--- src/rtl/pll_drp_loader.sv ---
// pll_drp_loader: buffers host DRP patch entries and replays them into the PLL
// reconfiguration sequencer. PLL_DRP_LOADER_TIMEOUT_EN adds the wait-state timeout.
module pll_drp_loader #(
  parameter int g_trig_hold = 8,
  parameter int g_timeout   = 65535
) (
  input  logic        clk_sys_i,
  input  logic        rst_n_i,
  input  logic        ld_valid_i,
  input  logic [36:0] ld_data_i,
  output logic        ld_ready_o,
  input  logic        commit_i,
  output logic [31:0] r_pll_ctl0_o,
  output logic [31:0] r_pll_ctl1_o,
  input  logic        seq_busy_i,
  input  logic [31:0] pll_status_i,
  output logic        busy_o,
  output logic        done_o,
  output logic        err_o,
  output logic [4:0]  n_entries_o
);
  localparam int DEPTH  = 31;
  localparam int HOLD_W = $clog2(g_trig_hold + 1);

  typedef struct packed {
    logic [4:0]  addr;
    logic [15:0] mask;
    logic [15:0] data;
  } drp_ent_t;

  typedef enum logic [3:0] {
    S_IDLE, S_WR_SETUP, S_WR_STROBE, S_WR_HOLD, S_TRIG,
    S_WAIT_BUSY, S_WAIT_IDLE, S_WAIT_LOCK, S_DONE, S_ERR
  } state_t;

  state_t            state;
  drp_ent_t          ent_q [DEPTH];
  drp_ent_t          ent_0, ent_nx;
  logic [4:0]        cnt_q, seq_n_q, idx_q, idx_nx, addr_q, hi_q;
  logic              we_q, trig_q;
  logic [31:0]       ctl1_q;
  logic [HOLD_W-1:0] hold_q;
  logic [1:0]        busy_sync, lock_sync;
  logic              busy_s, lock_s, ld_acc, tmo_hit;
  logic              unused_status;

  assign ld_ready_o    = (state == S_IDLE) && (cnt_q != 5'd31);
  assign ld_acc        = ld_valid_i && ld_ready_o;
  assign busy_o        = (state != S_IDLE);
  assign n_entries_o   = cnt_q;
  assign r_pll_ctl0_o  = {8'd0, 3'd0, hi_q, 4'd0, seq_n_q, trig_q, we_q, addr_q};
  assign r_pll_ctl1_o  = ctl1_q;
  assign idx_nx        = idx_q + 5'd1;
  assign ent_0         = ent_q[5'd0];
  assign ent_nx        = ent_q[idx_nx];
  assign busy_s        = busy_sync[1];
  assign lock_s        = lock_sync[1];
  assign unused_status = ^{pll_status_i[31:19], pll_status_i[17:0]};

  // Entry storage is not reset: a zero count is what makes it empty.
  always_ff @(posedge clk_sys_i)
    if (ld_acc) ent_q[cnt_q] <= drp_ent_t'(ld_data_i);

  always_ff @(posedge clk_sys_i or negedge rst_n_i) begin
    if (!rst_n_i) begin
      busy_sync <= '0;
      lock_sync <= '0;
    end else begin
      busy_sync <= {busy_sync[0], seq_busy_i};
      lock_sync <= {lock_sync[0], pll_status_i[18]};
    end
  end

`ifdef PLL_DRP_LOADER_TIMEOUT_EN
  localparam logic [15:0] TMO_LD = 16'(g_timeout);
  logic [15:0] tmr_q;
  logic        tmr_load;

  assign tmr_load = (state == S_TRIG && hold_q == '0) ||
                    (state == S_WAIT_BUSY && busy_s) ||
                    (state == S_WAIT_IDLE && !busy_s);
  // Hit one cycle early so err_o lands in the cycle the count reaches zero.
  assign tmo_hit  = (state inside {S_WAIT_BUSY, S_WAIT_IDLE, S_WAIT_LOCK}) && (tmr_q == 16'd1);

  always_ff @(posedge clk_sys_i or negedge rst_n_i) begin
    if (!rst_n_i)          tmr_q <= '0;
    else if (tmr_load)     tmr_q <= TMO_LD;
    else if (tmr_q != '0)  tmr_q <= tmr_q - 16'd1;
  end
`else
  localparam int unused_tmo = g_timeout;
  assign tmo_hit = 1'b0;
`endif

  always_ff @(posedge clk_sys_i or negedge rst_n_i) begin
    if (!rst_n_i) begin
      state   <= S_IDLE;
      cnt_q   <= '0;
      seq_n_q <= '0;
      idx_q   <= '0;
      addr_q  <= '0;
      hi_q    <= '0;
      we_q    <= 1'b0;
      trig_q  <= 1'b0;
      ctl1_q  <= '0;
      hold_q  <= '0;
      done_o  <= 1'b0;
      err_o   <= 1'b0;
    end else begin
      done_o <= 1'b0;
      err_o  <= 1'b0;
      if (ld_acc) cnt_q <= cnt_q + 5'd1;
      case (state)
        S_IDLE: if (commit_i) begin
          seq_n_q <= cnt_q;
          idx_q   <= '0;
          if (cnt_q == '0) err_o <= 1'b1;
          else begin
            state  <= S_WR_SETUP;
            addr_q <= '0;
            hi_q   <= ent_0.addr;
            ctl1_q <= {ent_0.mask, ent_0.data};
          end
        end
        S_WR_SETUP: begin
          we_q  <= 1'b1;
          state <= S_WR_STROBE;
        end
        S_WR_STROBE: begin
          we_q  <= 1'b0;
          state <= S_WR_HOLD;
        end
        S_WR_HOLD: if (idx_q == seq_n_q - 5'd1) begin
          state  <= S_TRIG;
          trig_q <= 1'b1;
          hold_q <= HOLD_W'(g_trig_hold - 1);
          addr_q <= '0;
          hi_q   <= '0;
          ctl1_q <= '0;
        end else begin
          state  <= S_WR_SETUP;
          idx_q  <= idx_nx;
          addr_q <= idx_nx;
          hi_q   <= ent_nx.addr;
          ctl1_q <= {ent_nx.mask, ent_nx.data};
        end
        S_TRIG: if (hold_q == '0) begin
          trig_q <= 1'b0;
          state  <= S_WAIT_BUSY;
        end else hold_q <= hold_q - 1'b1;
        S_WAIT_BUSY: if (busy_s) state <= S_WAIT_IDLE;
          else if (tmo_hit) begin state <= S_ERR; err_o <= 1'b1; end
        S_WAIT_IDLE: if (!busy_s) state <= S_WAIT_LOCK;
          else if (tmo_hit) begin state <= S_ERR; err_o <= 1'b1; end
        S_WAIT_LOCK: if (lock_s) begin state <= S_DONE; done_o <= 1'b1; end
          else if (tmo_hit) begin state <= S_ERR; err_o <= 1'b1; end
        S_DONE, S_ERR: begin
          cnt_q <= '0;
          state <= S_IDLE;
        end
        default: state <= S_IDLE;
      endcase
    end
  end
endmodule

--- config.mk ---
export PLATFORM = ihp-sg13g2
export DESIGN_NAME = pll_drp_loader
export DESIGN_NICKNAME = d
export VERILOG_FILES = /design/src/rtl/pll_drp_loader.sv
export SDC_FILE = /design/constraint.sdc
export NUM_CORES = 1
export LEC_CHECK = 0
export ABC_AREA = 1
export BUFFER_PORTS_ARGS = -buffer_cell sg13g2_buf_2
export CAP_MARGIN = 25
export CELL_PAD_IN_SITES_DETAIL_PLACEMENT = 1
export CELL_PAD_IN_SITES_GLOBAL_PLACEMENT = 2
export CORE_MARGIN = 25
export CORE_UTILIZATION = 42
export CTS_CLUSTER_DIAMETER = 40
export DETAILED_ROUTE_END_ITERATION = 16
export GPL_ROUTABILITY_DRIVEN = 0
export PLACE_DENSITY_LB_ADDON = 0.12
export SYNTH_ARGS = -nofsm -noshare
export SYNTH_HDL_FRONTEND = slang
export SYNTH_SLANG_ARGS = --single-unit
export TNS_END_PERCENT = 20
--- constraint.sdc ---
create_clock -name clk_sys_i -period 1.5 [get_ports clk_sys_i]
set_input_delay 0.225 -clock clk_sys_i [delete_from_list [all_inputs] [get_ports clk_sys_i]]
set_output_delay 0.225 -clock clk_sys_i [all_outputs]
set_load 0.01 [all_outputs]
# [Word level (Yosys, flattened, before mapping)]
# Memories as Yosys holds them, arrays and structs flattened.
# Index checks and enable logic that the tools add are counted.
# Widths: inputs -> output; s select.
[word_totals] register_bits=73 ramBits=1147 output_inout_bits=73 elab_cells=95 memories=1
[mem_list] memory="ent_q" words=31 word_bits=37 read_ports=2 rd_clocked_by_memory_dff=0 wr=1 line="37" rtl="drp_ent_t ent_q [DEPTH];"
[classes] addsub=4 n_eq_ne=20 mux=39 reduce_logical=17
[op_table] op="$mux 32" count=3
[op_table] op="$pmux 32 s2" count=1
[op_table] op="$mux 5" count=10
[op_table] op="$mux 4" count=8
[op_table] op="$pmux 4 s8" count=1
[op_table] op="$pmux 5 s2" count=3
[op_table] op="$ne 2x2->1 const B" count=9
[op_table] op="$eq 4x3->1 const B" count=4
[op_table] op="$reduce_and 3->1" count=4
[op_table] op="$add 5x1->5 const B" count=2
[op_table] op="$mux 1" count=9
[op_table] op="$eq 4x2->1 const B" count=2
[op_table] op="$eq 4x4->1 const B" count=2
[op_table] op="$logic_not 4->1" count=2
[op_table] op="$pmux 4 s2" count=1
[op_table] op="$reduce_bool 2->1" count=4
[op_table] op="$reduce_and 6->1" count=1
[op_table] op="$eq 5x5->1" count=1
[op_table] op="$logic_not 5->1" count=1
[op_table] op="$ne 5x5->1 const B" count=1
[op_table] op="$sub 5x1->5 const B" count=1
[op_table] op="$eq 4x1->1 const B" count=1
[op_table] op="$pmux 1 s2" count=2
[op_table] op="$reduce_bool 4->1" count=1
[op_table] op="other kinds (5)" count=6

# [Logic depth before layout (Yosys ltp)]
[logic_depth] word_depth=5 depth_mapped=17 depth_no_buf=12

# [Worst setup path after synthesis]
# Ideal clock, no wire load.
[synth_timing] path_kind="register to register" from="reg state[1]" to="mem ent_q[23][7] (netlist name)" t_arrival_ns=1.312 setup_slack_ns=0.060 stages_incl_launch_ff=17 path_buffers=5 cell_sequence="dfrbpq_1 -> buf_8 -> nor2_2 -> inv_2 -> nor2_2 -> inv_4 -> a21oi_2 -> nand2_2 -> inv_4 -> nand2_2 -> buf_4 -> nor2_2 -> nand3_1 -> buf_4 -> buf_16 -> buf_16 -> o21ai_1"
[synth_between] elab_chain_cells=5
[synth_lines] item="from (decl)" line="36" rtl="state_t state;"
[synth_lines] item="from (signal assigned)" line="97" rtl="state <= S_IDLE;"
[synth_lines] item="from (signal assigned)" line="119" rtl="state <= S_WR_SETUP;"
[synth_lines] item="from (signal assigned)" line="127" rtl="state <= S_WR_STROBE;"
[synth_lines] item="$logic_not 4->1" line="47" rtl="assign ld_ready_o = (state == S_IDLE) && (cnt_q != 5'd31);"
[synth_lines] item="$logic_and 1x1->1" line="47"
[synth_lines] item="net ld_ready_o" line="11" rtl="output logic ld_ready_o,"
[synth_lines] item="$logic_and 1x1->1" line="48" rtl="assign ld_acc = ld_valid_i && ld_ready_o;"
[synth_lines] item="$mux 1" line="62" rtl="if (ld_acc) ent_q[cnt_q] <= drp_ent_t'(ld_data_i);"
[synth_lines] item="$mux 1 (implied by the code)" line="62"
[synth_lines] item="to (decl)" line="37"
# The timed path passes the listed nets, and every way through them passes these cells.

# [Worst setup path after layout]
[layout_timing] from="reg state[3]" to="mem ent_q[7][26] (netlist name)"
[layout_between] elab_chain_cells=5
[layout_lines] item="$logic_not 4->1" line="47"
[layout_lines] item="$logic_and 1x1->1" line="47"
[layout_lines] item="$logic_and 1x1->1" line="48"
[layout_lines] item="$mux 1" line="62"
[layout_lines] item="$mux 1 (implied by the code)" line="62"
# No other way between the ends.

==> results.sh <==
export IMPL_first_global_vias=56010
export IMPL_synthesis_area_um2=106000
export IMPL_status="finished with violations"
export IMPL_required_ns=1.82
export IMPL_drv_slew=0
export IMPL_syn_to_final_growth_pct=48.0
export IMPL_max_slew_margin_pct=82.4
export IMPL_clk_pin_slew_ns=0.02
export IMPL_fill_cells=15346
export IMPL_die_h_um=552
export IMPL_switching_power_mw=34.6
export IMPL_cts_htree_levels=6
export IMPL_period_minus_slack_ns=1.84
export IMPL_r2r_slack_ns=-0.34
export IMPL_numClockSinks=1220
export IMPL_violations="fanout limit, setup timing"
export IMPL_synth_area_leaders="dfrbpq_1, nand2_1, o21ai_1, nand3_1, buf_4"
export IMPL_skew_ns=0.0144
export IMPL_cp_end_kind="flip-flop"
export IMPL_ant_nets=0
export IMPL_setup_viol=1148
export IMPL_placementRows=132
export IMPL_clk_latency_ns=0.45
export IMPL_core_um2=250000
export IMPL_die_w_um=552
export IMPL_worstSetupPathType="flip-flop to flip-flop"
export IMPL_startpoint_type="flip-flop"
export IMPL_cts_path_max_buffers=4
export IMPL_power_leakage_nw=6370
export IMPL_crit_arrival_ns=2.15
export IMPL_final_nets=9144
export IMPL_rsz0062_at_grt="true"
export IMPL_max_freq_mhz=545
export IMPL_critPathMaxFanout=7
export IMPL_ys_seq_area_share_pct=56.5
export IMPL_grt_pass1_wl_um=470000
export IMPL_pwr_share_seq_pct=37.8
export IMPL_grt_usage_pct=13.6
export IMPL_combPwrFrac_pct=21.3
export IMPL_die_area_um2=305000
export IMPL_finish_utilization_pct=62.6
export IMPL_wirelength_um=334000
export IMPL_cp_cell_sequence="inv_4 > nand2b_1 > nor2_2 > inv_4 > a21oi_2 > nand2_2 > inv_4 > nand2_2 > nor2_2 > buf_2 > buf_1 > nand3_1 > buf_1 > buf_2 > buf_8 > buf_1 > o21ai_1"
export IMPL_postSynthCellCount=6539
export IMPL_vdd_drop_max_uv=25700
export IMPL_drt_pass1_iter_count=5
export IMPL_p_total_mw=142
export IMPL_drcViolationCount=0
export IMPL_avgSynthCellArea_um2=16.2
export IMPL_synth_commonest_cells="nand2_1, dfrbpq_1, o21ai_1"
export IMPL_io_buffers=100
export IMPL_period_share_pct=122
export IMPL_via_per_inst=5.84
export IMPL_vias=54342
export IMPL_ys_types=29
export IMPL_internal_power_mw=108
export IMPL_ys_flop_type="dfrbpq_1"
export IMPL_drt_iter0_markers=3109
export IMPL_drive_above_1_share_pct=20.8
export IMPL_yosysTopAreaCell="dfrbpq_1"
export IMPL_tap_cells=0
export IMPL_fin_ws_ns=-0.335
export IMPL_start_util_pct=42.3
export IMPL_wl_per_cell_um=35.9
export IMPL_switching_share_pct=24.3
export IMPL_numPlacedInstances=8443
export IMPL_slowest_delay_ns=0.19
export IMPL_ys_warn_count=1
export IMPL_dp_hpwl_um=243000
export IMPL_cap_violations=0
export IMPL_grt_max_degree=17
export IMPL_yosysTopAreaCellShare_pct=56.5
export IMPL_finalHoldViolations=0
export IMPL_clockPowerShare_pct=41.0
export IMPL_cts_root_buf="buf_16"
export IMPL_p_per_area_nw_per_um2=908
export IMPL_worstMarginPinSlew_ns=0.442
export IMPL_cts_tree="built"
export IMPL_yosysMostFrequentCell="nand2_1"
export IMPL_fin_cells=9298
export IMPL_hold_path_class="input port to flip-flop"
export IMPL_antenna_found_initial=7
export IMPL_pin_count=147
export IMPL_overflow=0
export IMPL_cts_inserted_buffers=384
export IMPL_synth_seq_cells=1220
export IMPL_cpMaxStageDelayCell="dfrbpq_2"
export IMPL_drv_fanout=1
stage by stage:
step	TNS (ns)	hold WS [ns]	cell area, um2	setup slack, ns
floorplan	0	0.184	114000	0.0599
CTS	-81.33	0.0115	152000	-0.181
global placement	-43.37	0.186	126000	-0.446
detailed placement	-80.90	0.186	126000	-0.644
finish	-126.89	0.126	157000	-0.335
global route	-293.68	0.0438	157000	-0.495
power by group through the flow:
stage | clock network (mW) | registers, mW | logic, mW
after floorplan | 0 | 52.6 | 11.2
after global placement | 0 | 53.7 | 24.5
after detailed placement | 0 | 53.8 | 24.9
after CTS | 58.2 | 53.6 | 28.9
after global routing | 59.9 | 54.0 | 32.5
final | 58.3 | 53.7 | 30.2
final cells by class:
| cell class | instances | area [um2] | area share (%) |
|---|---|---|---|
| inverters | 163 | 951 | 0.607 |
| multi-input cells | 4521 | 38500 | 24.6 |
| flip-flops and latches | 1220 | 59800 | 38.2 |
| clock inverters | 156 | 1150 | 0.734 |
| tie cells | 1162 | 8430 | 5.39 |
| clock buffers | 457 | 19700 | 12.6 |
| diodes | 1 | 5.44 | 0.00348 |
| repair buffers | 1618 | 28000 | 17.9 |
kinds of logic (layout without fill, tap and decap cells):
group	count (synthesis)	in the layout	synth area share, %
XOR/XNOR	8	8	0.110
buffers and inverters	796	2394	7.92
AND/OR/NAND/NOR	2941	2941	21.6
AO/OA/AOI/OAI	1572	1572	13.9
flip-flops	1220	1220	56.5
other	2	1163	0.0137
registers in the layout, indices dropped and copies added, names as in the netlist, 5 cells and up:
signal / count
addr_q: 5
ent_q: 1147
hi_q: 5
idx_q: 5
n_entries_o: 5
r_pll_ctl1_o: 32
seq_n_q: 5
metal layers:
metal   track usage, %  wire length (um)  share of wire [%]
Metal2            32.7            175000                 52
Metal3            22.3            147000                 44
Metal4           0.480             11200                3.3
Metal5               0               598               0.18
critical path, delay by kind of cell, from the launching register on:
kind,cells,cell delay (ns)
buffers and inverters,9,0.67
AND/OR/NAND/NOR,6,0.66
flip-flops,1,0.19
AO/OA/AOI/OAI,2,0.17
final timing paths:
path	start	to	cells after the start
setup reg to reg	state[3]	ent_q[7][26]	17
min in group asynchronous	rst_n_i	r_pll_ctl1_o[3]	1
max in group asynchronous	rst_n_i	trig_q	4
setup / recovery	state[3]	ent_q[7][26]	17
hold reg to reg	lock_sync[0]	lock_sync[1]	0
hold / removal	ld_data_i[29]	ent_q[15][29]	3
cells in the final DEF (no fill, tap or decap), drive strengths merged:
master / Yosys / routed
nor3: 21 / 21
tielo: 1 / 15
nand3: 560 / 560
xnor2: 7 / 7
dlygate4sd3: 0 / 19
and2: 2 / 2
antennanp: 0 / 1
inv: 163 / 319
o21ai: 1085 / 1085
a21o: 1 / 1
dfrbpq: 1220 / 1220
a21oi: 265 / 265
tiehi: 1 / 1147
nand4: 2 / 2
nand2b: 9 / 9
a22oi: 221 / 221
nor2b: 39 / 39
buf: 633 / 2056
nor2: 409 / 409
nand2: 1899 / 1899
xor2: 1 / 1
what timing repair did:
action | 4_1_cts | 5_1_grt
pin swaps | 120 | 83
hold buffers | 19 | 0
setup buffers | 147 | 105
endpoints found under the setup margin | 1112 | 1205
hold endpoints to repair | 24 | 0
resized for setup | 455 | 391
No activity file was read; power rests on OpenSTA's default activity.
